## config.mk

```make
export PLATFORM = asap7
export DESIGN_NAME = rnd_stream_loader
export DESIGN_NICKNAME = d
export VERILOG_FILES = /design/src/rtl/rnd_stream_loader.sv
export SDC_FILE = /design/constraint.sdc
export NUM_CORES = 1
export LEC_CHECK = 0
export ABC_AREA = 0
export BUFFER_PORTS_ARGS = -buffer_cell BUFx2_ASAP7_75t_R
export CORE_MARGIN = 1.5
export CORE_UTILIZATION = 39
export CORNER = TC
export CTS_CLUSTER_DIAMETER = 20
export DETAILED_ROUTE_END_ITERATION = 12
export GPL_TIMING_DRIVEN = 0
export PLACE_DENSITY = 0.85
export SYNTH_ARGS = -nofsm -noshare
export SYNTH_HDL_FRONTEND = slang
export SYNTH_SLANG_ARGS = --single-unit
```

## constraint.sdc

```tcl
# times in ps, capacitances in fF
create_clock -name clk -period 480 [get_ports clk]
set_input_delay 48 -clock clk [delete_from_list [all_inputs] [get_ports clk]]
set_output_delay 48 -clock clk [all_outputs]
set_load 2 [all_outputs]
```

## src/rtl/rnd_stream_loader.sv

```systemverilog
// rnd_stream_loader: requests ARRAY_LEN words from random_generator and streams them out over valid/ready.
// Build option RND_STREAM_LOADER_XORFOLD_EN folds the weak low LCG bits into the streamed word.
module rnd_stream_loader #(
   parameter int DATA_WDTH = 32,
   parameter int OUT_WDTH  = 16,
   parameter int ARRAY_LEN = 16,
   parameter int CNT_WDTH  = $clog2(ARRAY_LEN+1)
) (
   input  logic                 clk,
   input  logic                 rst,
   input  logic                 start,
   output logic                 gen_enable,
   input  logic [DATA_WDTH-1:0] rnd_in,
   output logic                 out_valid,
   input  logic                 out_ready,
   output logic [OUT_WDTH-1:0]  out_data,
   output logic                 out_last,
   output logic                 busy,
   output logic                 done
);
   typedef enum logic [1:0] {IDLE, FILL, DONE} state_t;
   localparam logic [CNT_WDTH-1:0] LEN  = CNT_WDTH'(ARRAY_LEN);
   localparam logic [CNT_WDTH-1:0] LAST = CNT_WDTH'(ARRAY_LEN-1);
   state_t              r_state;
   logic [CNT_WDTH-1:0] r_req_cnt;
   logic [CNT_WDTH-1:0] r_xfer_cnt;
   logic                r_pending;
   logic                w_xfer;
   logic                w_unused;
   // A new word is requested only when nothing is waiting or the waiting one leaves this cycle.
   assign gen_enable = (r_state == FILL) && (r_req_cnt < LEN) && (!r_pending || out_ready);
   assign w_xfer     = r_pending && out_ready;
   assign out_valid  = r_pending;
   assign out_last   = r_pending && (r_xfer_cnt == LAST);
   assign busy       = r_state != IDLE;
   assign done       = r_state == DONE;
   assign w_unused   = ^rnd_in;
`ifdef RND_STREAM_LOADER_XORFOLD_EN
   assign out_data = rnd_in[DATA_WDTH-1 -: OUT_WDTH] ^ rnd_in[OUT_WDTH-1:0];
`else
   assign out_data = rnd_in[DATA_WDTH-1 -: OUT_WDTH];
`endif
   always_ff @(posedge clk) begin
      if (rst) begin
         r_state    <= IDLE;
         r_req_cnt  <= '0;
         r_xfer_cnt <= '0;
         r_pending  <= 1'b0;
      end else begin
         r_pending <= gen_enable | (r_pending & ~out_ready);
         if (gen_enable) r_req_cnt <= r_req_cnt + 1'b1;
         if (w_xfer) r_xfer_cnt <= r_xfer_cnt + 1'b1;
         case (r_state)
            IDLE: if (start) begin
               r_state    <= FILL;
               r_req_cnt  <= '0;
               r_xfer_cnt <= '0;
               r_pending  <= 1'b0;
            end
            FILL: if (w_xfer && r_xfer_cnt == LAST) r_state <= DONE;
            default: r_state <= IDLE;
         endcase
      end
   end
endmodule

```

==> results of run 1 <==
[per-layer routing]
layer  global-route usage [%]  wire (um)  share of wire [%]
M3                      7.358         86                 42
M4                      2.914         23                 11
M2                      8.292         78                 38
M5                      2.773         19                9.2
M7                          0          0                  0
M6                          0          0                  0
[cell families after synthesis]
logic type	Yosys count	share of synthesized area, %
buf+inv	29	18.99
simple gates	25	24.63
compound gates	13	14.54
flops	13	38.58
xor+xnor	2	3.264
[per-stage QoR]
| step | instance area [um2] | worst slack [ps] | power [W] |
|---|---|---|---|
| after floorplan | 9.827 | 262.6 | 0.00004205 |
| after global placement | 12.63 | 256.5 | 0.00004596 |
| after detailed placement | 12.63 | 255.0 | 0.00004606 |
| after CTS | 12.92 | 216.8 | 0.00006392 |
| after global routing | 12.92 | 207.5 | 0.00006562 |
| final | 12.92 | 218.4 | 0.00006349 |
[worst min-delay path, stage by stage]
cell	delay, ps
BUFx2	13
INVx1	9
AND4x1	17
[layout make-up]
cell class	instances	area (um2)	area share, %
Multi-Input combinational cell	40	4.170	32.28
Sequential cell	13	3.791	29.35
Timing Repair Buffer	24	1.750	13.54
Buffer	18	1.385	10.72
Tap cell	36	1.050	8.126
Inverter	11	0.4811	3.725
Clock buffer	4	0.2916	2.257
[state kept, by name (all words and copies together), names as in the netlist]
name,flops
r_state,2
r_req_cnt,5
r_xfer_cnt,5
out_valid,1
[power groups by stage]
stage / sequential (W) / combinational (W) / clock, W
2_1_floorplan: 0.0000346 / 0.00000746 / 0
3_3_place_gp: 0.0000347 / 0.0000113 / 0
3_5_place_dp: 0.0000347 / 0.0000114 / 0
4_1_cts: 0.0000333 / 0.0000114 / 0.0000192
5_1_grt: 0.0000334 / 0.0000118 / 0.0000204
6_report: 0.0000333 / 0.0000112 / 0.0000190
[layout by cell type, fill, tap and decap left out]
cell type	Yosys	routed
NOR2x1	1	1
NOR3x1	1	1
BUFx2	17	45
DFFHQNx1	13	13
AND4x1	3	3
AOI21x1	2	2
OR4x2	1	1
OA21x2	4	4
NAND2x1	3	3
AND3x1	3	3
XOR2x2	1	1
AND5x1	1	1
OR4x1	1	1
OR3x1	4	4
OR5x1	1	1
OA211x2	2	2
AO21x1	1	1
AND3x2	1	1
AND2x2	4	4
BUFx6f	1	1
OR2x2	1	1
OAI21x1	4	4
INVx1	11	11
XNOR2x2	1	1
[worst min-delay path by stage]
stage | startpoint | to | slack (ps) | depth (start not counted)
after CTS | rst | r_state[0] | 28 | 3
after floorplan | r_req_cnt[4] | r_req_cnt[4] | 55 | 1
after detailed placement | r_req_cnt[4] | r_req_cnt[4] | 57 | 1
after global placement | r_req_cnt[4] | r_req_cnt[4] | 57 | 1
after global routing | rst | r_state[0] | 28 | 3
final | rst | r_state[0] | 29 | 3
==> results.md, run 1 <==
* CTS root buffer: BUFx2
* Yosys top cell area share at 38.58%
* Syn Area/Cell at 0.1198 um2
* Hold slack at 28.63 ps
* CP Launch Point: r_state[0]
* Post-CTS resize count at 0
* Synthesized area at 9.827 um2
* # IOs at 57
* Router iterations before antenna repair at 2
* Sw Share at 25.87%
* Crit Reg-Reg Startpoint: out_valid
* GRT Util Overall at 4.293%
* Critical Path End Type: output port
* Top cells by area, synth: DFFHQNx1 (39%), BUFx2 (13%), INVx1 (4.9%), OAI21x1 (4.7%), OA21x2 (4.2%)
* Hold Crit Class: input port to flop
* Row count at 18
* Ys flop type: DFFHQNx1
* Die area at 64.30 um2
* Share of post-route cells with drive strength above 1 at 55.45%
* Syn Nets at 118
* Worst path cell trace: INVx1 > AND3x1 > OA21x2 > BUFx2
* Chip width at 8.019 um
* Antenna cell count at 0
* Worst reg2reg path depth at 5
* H-tree levels at 1
* Hold Vio Cnt, Final at 0
* Ys async rst share at 0%
* Post-synthesis cell type count at 24
* Reg2reg end: r_req_cnt[4]
* Core area at 24.14 um2
* Comb pwr share at 17.7%
* Area leader, netlist: DFFHQNx1
* Nets at 147
* Register area share after synthesis at 38.58%
* Slowest CP cell: DFFHQNx1
* CP peak stage delay at 72 ps
* Vias in the first global route at 763
* Pwr dens at 4915 mW/mm2
* I/O Buffers at 24
* Status: complete, no violations
* Sequential share of power at 52.5%
* Internal Power at 0.00004705 W
* Synth warnings at 1
* Clk slew on worst S/H paths at 24 ps
* CP Data Required Time at 432 ps
* Vias at 757
* DR iter-0 viols at 17
* Setup_tns at 0 ps
* # clock sinks at 13
* Crit-path leading delay family: flip-flops
* Post-CTS Hold Buffers at 0
* Most frequent cell after synthesis: BUFx2
* Detailed Route WL at 207 um
* Clock latency at the later pin of the worst-skew pair at 42 ps
* Min Clock Period, post-route at 261.6 ps
* # fillers at 131
* Non-filler instance count after layout at 146
* Antenna viol nets, final at 0
* Worst Path Buf+Inv at 2
* CTS tree: built
* First-pass GRT wire length at 356 um
* CTS Buf Count at 3
* WP data arrival at 214 ps
* Max_cap viols at 0
* Relative slew slack at 82.93%
* Syn Inst Count at 82
* Die span in y at 8.019 um
* Flops & latches, synth at 13
* RSZ-0062 raised after global routing: false
* P_sw at 0.00001642 W
* Detailed placement HPWL at 173.5 um
* CP Class: flop to output port
* Peak supply drop at 2.199 mV
* DP Cell Count at 142
* F_max at 3822 MHz
* GR Overflow Total at 0
* DR WL/cell at 1.418 um
* Fin crit share at 54.51%
* Area Growth Syn to Fin at 31.45%
* GPL Wtd Cong at 0.4753
* Fin util at 53.50%
* CTS max path bufs at 2
* Critical Path End: gen_enable
* R2R Setup Slk at 258 ps
* DRC at 0
* Most instantiated cells after synthesis: BUFx2 (17), DFFHQNx1 (13), INVx1 (11)
* Postcts setup bufs at 0
* Worst slew pin tran at 54.63 ps
* Clock power share at 29.9%
* Startpoint Class: flop
* Critical path depth at 4
* Initial Util at 40.70%
* Via/cell ratio at 5.185
* Final Max Slew Viols at 0
* Max Clock Skew at 2.606 ps
* Setup violations, final at 0
* Leak Pwr at 10.98 nW
* Largest net degree at the start of global routing at 11
* Critical-path maximum fanout at 6
Power figures use the tool's default switching activity.
==> run 2, diff against run 1 <==
--- a/config.mk
+++ b/config.mk
@@ -5,10 +5,10 @@
 export SDC_FILE = /design/constraint.sdc
 export NUM_CORES = 1
 export LEC_CHECK = 0
-export ABC_AREA = 0
+export ABC_AREA = 1
 export BUFFER_PORTS_ARGS = -buffer_cell BUFx2_ASAP7_75t_R
 export CORE_MARGIN = 1.5
-export CORE_UTILIZATION = 39
+export CORE_UTILIZATION = 38
 export CORNER = TC
 export CTS_CLUSTER_DIAMETER = 20
 export DETAILED_ROUTE_END_ITERATION = 12
==> constraint.sdc (replaced) <==
# times in ps, capacitances in fF
create_clock -name clk -period 230 [get_ports clk]
set_input_delay 23 -clock clk [delete_from_list [all_inputs] [get_ports clk]]
set_output_delay 23 -clock clk [all_outputs]
set_load 2 [all_outputs]
==> run 2 against run 1 <==
  * Sequential power grew 110%
  * Non-clock buffer count rose by 1
  * Combinational power grew to 2.9 times the previous value
  * Critical path type unchanged
  * Clock power up 110%
  * Clock skew is 0.17 ps lower
  * Total power grew 120%
  * Global-route usage down 0.68 points
  * Flip-flop and latch count unchanged
  * Worst hold slack got worse by 13 ps
==> results.md, run 2 <==
* Status: complete, no violations
* Area Growth Syn to Fin at 33.05%
* Router iterations before antenna repair at 2
* Register area share after synthesis at 36.11%
* F_max at 4501 MHz
* Hold Path Sink: r_state[1]
* Initial Util at 39.07%
* Vias in the first global route at 706
* Post-CTS Hold Buffers at 0
* First-pass GRT wire length at 312 um
* CP peak stage delay at 74 ps
* Worst path cell trace: NAND2x2 > NOR2x2 > BUFx2
* Max_cap viols at 0
* Synthesized area at 10.50 um2
* Core area at 26.87 um2
* Worst slew pin tran at 57.39 ps
* CP Data Required Time at 207 ps
* Non-filler instance count after layout at 156
* Worst Path Buf+Inv at 1
* Chip width at 8.255 um
* Max Clock Skew at 2.434 ps
* Hold slack at 15.26 ps
* Registers with the most flip-flops: r_req_cnt (5), r_xfer_cnt (5), r_state (2)
* Commonest non-fill, non-tap cells in the layout: BUFx2 (44), DFFHQNx1 (13), INVx1 (10), NAND2x1 (10)
* CTS root buffer: BUFx2
* Detailed placement HPWL at 171.9 um
* Worst reg2reg path depth at 5
* Placement Setup Slack at 30.40 ps
* Row count at 19
* Clk slew on worst S/H paths at 25 ps
* Yosys top cell area share at 36.11%
* Detailed Route WL at 202 um
* CTS max path bufs at 2
* Crit-path leading delay family: flip-flops
* Syn Area/Cell at 0.1207 um2
* Area leader, netlist: DFFHQNx1
* GR Overflow Total at 0
* Top cells by area, synth: DFFHQNx1 (36%), BUFx2 (11%), NAND2x1 (8.3%), AOI21x1 (5.6%), INVx1 (4.2%)
* Relative slew slack at 82.07%
* DR iter-0 viols at 4
* Most frequent cell after synthesis: BUFx2
* Largest net degree at the start of global routing at 10
* Slowest CP cell: DFFHQNx1
* Reg area at 3.791 um2
* Ys flop type: DFFHQNx1
* Final Max Slew Viols at 0
* Share of post-route cells with drive strength above 1 at 51.69%
* Commonest non-fill, non-tap cell in the layout: BUFx2
* Die area at 68.15 um2
* Hold Crit Class: input port to flop
* Ys async rst share at 0%
* Pwr dens at 10220 mW/mm2
* Die span in y at 8.255 um
* CP Class: flop to output port
* Flops & latches, synth at 13
* Reg2reg end: r_req_cnt[0]
* Fin crit share at 96.59%
* Hold Vio Cnt, Final at 0
* Most instantiated cells after synthesis: BUFx2 (16), DFFHQNx1 (13), INVx1 (10), NAND2x1 (10)
* RSZ-0062 raised after global routing: false
* R2R Setup Slk at 28 ps
* Clock latency at the later pin of the worst-skew pair at 41 ps
* Area of the multi-input gates at 4.957 um2
* CTS tree: built
* Post-synthesis cell type count at 22
* # clock sinks at 13
* WP data arrival at 199 ps
* Setup_tns at 0 ps
* Via/cell ratio at 4.756
* GPL Wtd Cong at 0.4779
* Syn Inst Count at 87
* Antenna cell count at 0
* Hold path depth at 3
* I/O Buffers at 24
* H-tree levels at 1
* # fillers at 146
* Setup ws final at 7.838 ps
* Setup violations, final at 0
* # IOs at 57
* Critical-path maximum fanout at 5
* DP Cell Count at 149
* GRT Util Overall at 3.615%
* Crit Reg-Reg Startpoint: r_state[1]
* DRC at 0
* Fin util at 51.98%
* Startpoint Class: flop
* Min Clock Period, post-route at 222.2 ps
* Critical Path End Type: output port
* DR WL/cell at 1.295 um
* Antenna viol nets, final at 0
* Vias at 742
* Nets at 155
* CTS Buf Count at 3
* Hold_sp: rst
* Synth warnings at 1
* Peak supply drop at 5.443 mV
* Syn Nets at 123
* Leak Pwr at 11.64 nW
run 2: worst register-to-register path: stages (launching register included):
cell and delay (ps):
DFFHQNx1 74, NAND2x2 25, NOR2x2 16, NOR2x2 27, OA21x2 32, AND2x4 18
run 2: final cells by class:
| cell class | count | area share, % |
|---|---|---|
| inverters | 13 | 4.593 |
| flip-flops and latches | 13 | 27.14 |
| repair buffers | 27 | 14.41 |
| well taps | 38 | 7.933 |
| multi-input cells | 45 | 35.49 |
| clock buffers | 4 | 2.088 |
| plain buffers | 16 | 8.351 |
run 2: layer usage:
| metal | wire, um | part of all wire, % | up-vias | GRT usage, % |
|---|---|---|---|---|
| M4 | 28 | 14 | 21 | 2.966 |
| M1 | - | - | 318 | - |
| M6 | 0 | 0 | 0 | 0 |
| M2 | 69 | 34 | 350 | 6.400 |
| M5 | 22 | 11 | 0 | 2.277 |
| M7 | 0 | 0 | - | 0 |
| M3 | 83 | 41 | 53 | 6.364 |
run 2: where the power goes:
| group | switching, W | internal [W] | total [W] | leakage [nW] |
|---|---|---|---|---|
| Clock | 0.0000221 | 0.0000177 | 0.0000398 | 0.273 |
| Sequential | 0.00000180 | 0.0000690 | 0.0000708 | 2.86 |
| Combinational | 0.0000169 | 0.0000153 | 0.0000321 | 8.51 |
run 2: timing repair:
item	in CTS	in global routing
setup endpoints to repair	1	1
pin swaps	0	2
setup buffers	2	1
resized for setup	0	1
run 2: through the flow:
stage                     cell area (um2)  total power, W
after floorplan                     10.50      0.00009664
after global placement              13.36       0.0001059
after detailed placement            13.36       0.0001062
after CTS                           13.82       0.0001433
after global routing                13.97       0.0001468
final                               13.97       0.0001427
run 2: kinds of logic after synthesis:
kind of cell    share of synthesized area [%]
simple gates                            32.92
buf+inv                                 17.22
flops                                   36.11
compound gates                          13.75
run 2: worst max path at each step:
stage	startpoint	to	slack, ps	cells after the start
3_3_place_gp	r_state[1]	r_req_cnt[0]	33	5
2_1_floorplan	r_state[1]	r_req_cnt[0]	34	5
5_1_grt	r_state[1]	gen_enable	1	3
3_5_place_dp	r_state[1]	r_req_cnt[0]	30	5
6_report	r_state[1]	gen_enable	8	3
4_1_cts	r_xfer_cnt[1]	out_last	0.7	4
==> run 3, diff against run 2 <==
--- a/config.mk
+++ b/config.mk
@@ -6,14 +6,14 @@
 export NUM_CORES = 1
 export LEC_CHECK = 0
 export ABC_AREA = 1
-export BUFFER_PORTS_ARGS = -buffer_cell BUFx2_ASAP7_75t_R
 export CORE_MARGIN = 1.5
-export CORE_UTILIZATION = 38
+export CORE_UTILIZATION = 39
 export CORNER = TC
 export CTS_CLUSTER_DIAMETER = 20
 export DETAILED_ROUTE_END_ITERATION = 12
+export DONT_BUFFER_PORTS = 1
 export GPL_TIMING_DRIVEN = 0
-export PLACE_DENSITY = 0.85
+export PLACE_DENSITY = 0.67
 export SYNTH_ARGS = -nofsm -noshare
 export SYNTH_HDL_FRONTEND = slang
 export SYNTH_SLANG_ARGS = --single-unit
==> run 3 against run 2 <==
  * Final area shrank 14%
  * Final cell count shrank 17%
  * Setup slack lost 1.6 ps
  * Via count shrank 11%
  * Combinational power shrank 21%
  * Routed wire length shrank 6.4%
  * Worst hold slack lost 11 ps
  * Total power shrank 5.2%
  * Die area shrank 1.6%
  * Flip-flop and latch count is the same
  * First-iteration DRC count grew to 3.0 times the previous value
  * Sequential power is essentially flat
  * Largest power group unchanged
==> results.md, run 3 (same netlist as run 2, synthesis figures left out) <==
* Share of post-route cells with drive strength above 1 at 38.71%
* Sequential share of power at 52.3%
* Hold Crit Class: input port to flop
* Internal Power at 0.00009703 W
* Hold_sp: rst
* WP data arrival at 201 ps
* P_sw at 0.00003828 W
* Post-CTS resize count at 0
* Startpoint Class: flop
* Hold Vio Cnt, Final at 0
* Commonest non-fill, non-tap cells in the layout: BUFx2 (22), DFFHQNx1 (13), INVx1 (10), NAND2x1 (10)
* Fin crit share at 97.30%
* Commonest non-fill, non-tap cell in the layout: BUFx2
* CTS root buffer: BUFx2
* Design Area, Final at 11.98 um2
* R2R Setup Slk at 21 ps
* Chip width at 8.188 um
* Crit Reg-Reg Startpoint: r_state[1]
* Min Clock Period, post-route at 223.8 ps
* Die area at 67.04 um2
* Final Power at 0.0001353 W
* Router iterations before antenna repair at 2
* Status: complete, no violations
* Initial Util at 42.11%
* Row count at 18
* Registers with the most flip-flops: r_req_cnt (5), r_xfer_cnt (5), r_state (2)
* Comb pwr share at 18.7%
* # clock sinks at 13
* CP Data Required Time at 207 ps
* Peak supply drop at 3.390 mV
* Clock latency at the later pin of the worst-skew pair at 41 ps
* Crit-path leading delay family: simple AND/OR/NAND/NOR gates
* H-tree levels at 1
* Detailed placement HPWL at 163.5 um
* DRC at 0
* Hold Path Sink: r_req_cnt[3]
* Setup violations, final at 0
* CTS max path bufs at 2
* Vias at 662
* I/O Buffers at 0
* DR iter-0 viols at 12
* Slowest CP cell: DFFHQNx1
* Largest net degree at the start of global routing at 10
* Pwr dens at 11290 mW/mm2
* First-pass GRT wire length at 300 um
* CP peak stage delay at 66 ps
* Max Clock Skew at 3.101 ps
* F_max at 4468 MHz
* Clk slew on worst S/H paths at 25 ps
* GPL Wtd Cong at 0.4871
* Sw Share at 28.29%
* Area post-placement at 11.55 um2
* Reg2reg end: r_req_cnt[0]
* CTS tree: built
* Critical-path maximum fanout at 5
* Vias in the first global route at 654
* Via/cell ratio at 5.132
* M2 WL at 77 um
* Max_cap viols at 0
* Nets at 130
* Antenna cell count at 0
* Setup_tns at 0 ps
* CTS Buf Count at 3
* Hold path depth at 3
* GRT Util Overall at 3.461%
* Detailed Route WL at 189 um
* Worst path cell trace: NOR2x1 > AND2x2 > AND4x1
* Antenna viol nets, final at 0
* Worst Path Buf+Inv at 0
* Final Max Slew Viols at 0
* Area Growth Syn to Fin at 14.16%
* Die span in y at 8.188 um
* Leak Pwr at 9.206 nW
* Worst reg2reg path depth at 5
* GR Overflow Total at 0
* Core area at 24.93 um2
* DR WL/cell at 1.465 um
* Critical Path End Type: output port
* Worst slew pin tran at 56.63 ps
* RSZ-0062 raised after global routing: false
* CP Class: flop to output port
* Clock power share at 29.0%
* Wire length on M3 at 59 um
* # IOs at 57
* Relative slew slack at 82.30%
* M4 WL at 32 um
## run 3: cell count changes in the layout (fill, tap and decap cells not counted), sizes merged
| cell | before | now |
|---|---|---|
| BUF | 47 | 22 |
## run 3: repair_timing
action | 4_1_cts | 5_1_grt
endpoints found under the hold margin | 4 | 0
hold buffers | 2 | 0
setup buffers | 0 | 0
## run 3: layout make-up
| class | count | area, um2 |
|---|---|---|
| fill | 137 | 12.95 |
| sequential | 13 | 3.791 |
| buffer | 16 | 1.166 |
| multi-input combinational | 45 | 4.899 |
| tap | 36 | 1.050 |
| timing repair buffer | 2 | 0.1458 |
| clock buffer | 4 | 0.2916 |
| inverter | 13 | 0.6415 |
## run 3: worst reg2reg max path: cells and delay by family, from the launching register on
family	cells	stage delay, ps
AND/OR/NAND/NOR	4	93
flip-flops	1	74
AO/OA/AOI/OAI	1	30
## run 3: worst max-delay path by stage
stage	from	cells past startpoint	endpoint
after floorplan	r_state[1]	5	r_req_cnt[0]
after global placement	r_state[1]	5	r_req_cnt[0]
after detailed placement	r_state[1]	5	r_req_cnt[0]
after CTS	r_xfer_cnt[1]	3	out_last
after global routing	r_xfer_cnt[1]	3	out_last
final	r_xfer_cnt[1]	3	out_last
## run 3: power by group through the flow
stage               Sequential (W)  Clock [W]  Combinational, W
finish                   0.0000708  0.0000392         0.0000253
floorplan                0.0000735          0         0.0000231
global placement         0.0000736          0         0.0000250
global route             0.0000709  0.0000416         0.0000268
detailed placement       0.0000737          0         0.0000251
CTS                      0.0000708  0.0000398         0.0000259
## run 3: through the flow
step	utilization, %	cells	hold WS [ps]	worst slack [ps]
3_3_place_gp	46.32	123	39.14	23.94
6_report	48.07	129	3.999	6.202
3_5_place_dp	46.32	123	39.46	22.15
5_1_grt	48.07	129	4.268	0.7257
4_1_cts	48.07	129	3.961	6.036
2_1_floorplan	-	87	37.45	33.90
## run 3: metal layers
layer	up-vias	global-route usage (%)	share of wire, %
M7	-	0	0
M6	0	0	0
M5	0	1.968	10
M4	18	2.421	17
M3	62	5.095	31
M2	314	7.899	41
M1	268	-	-
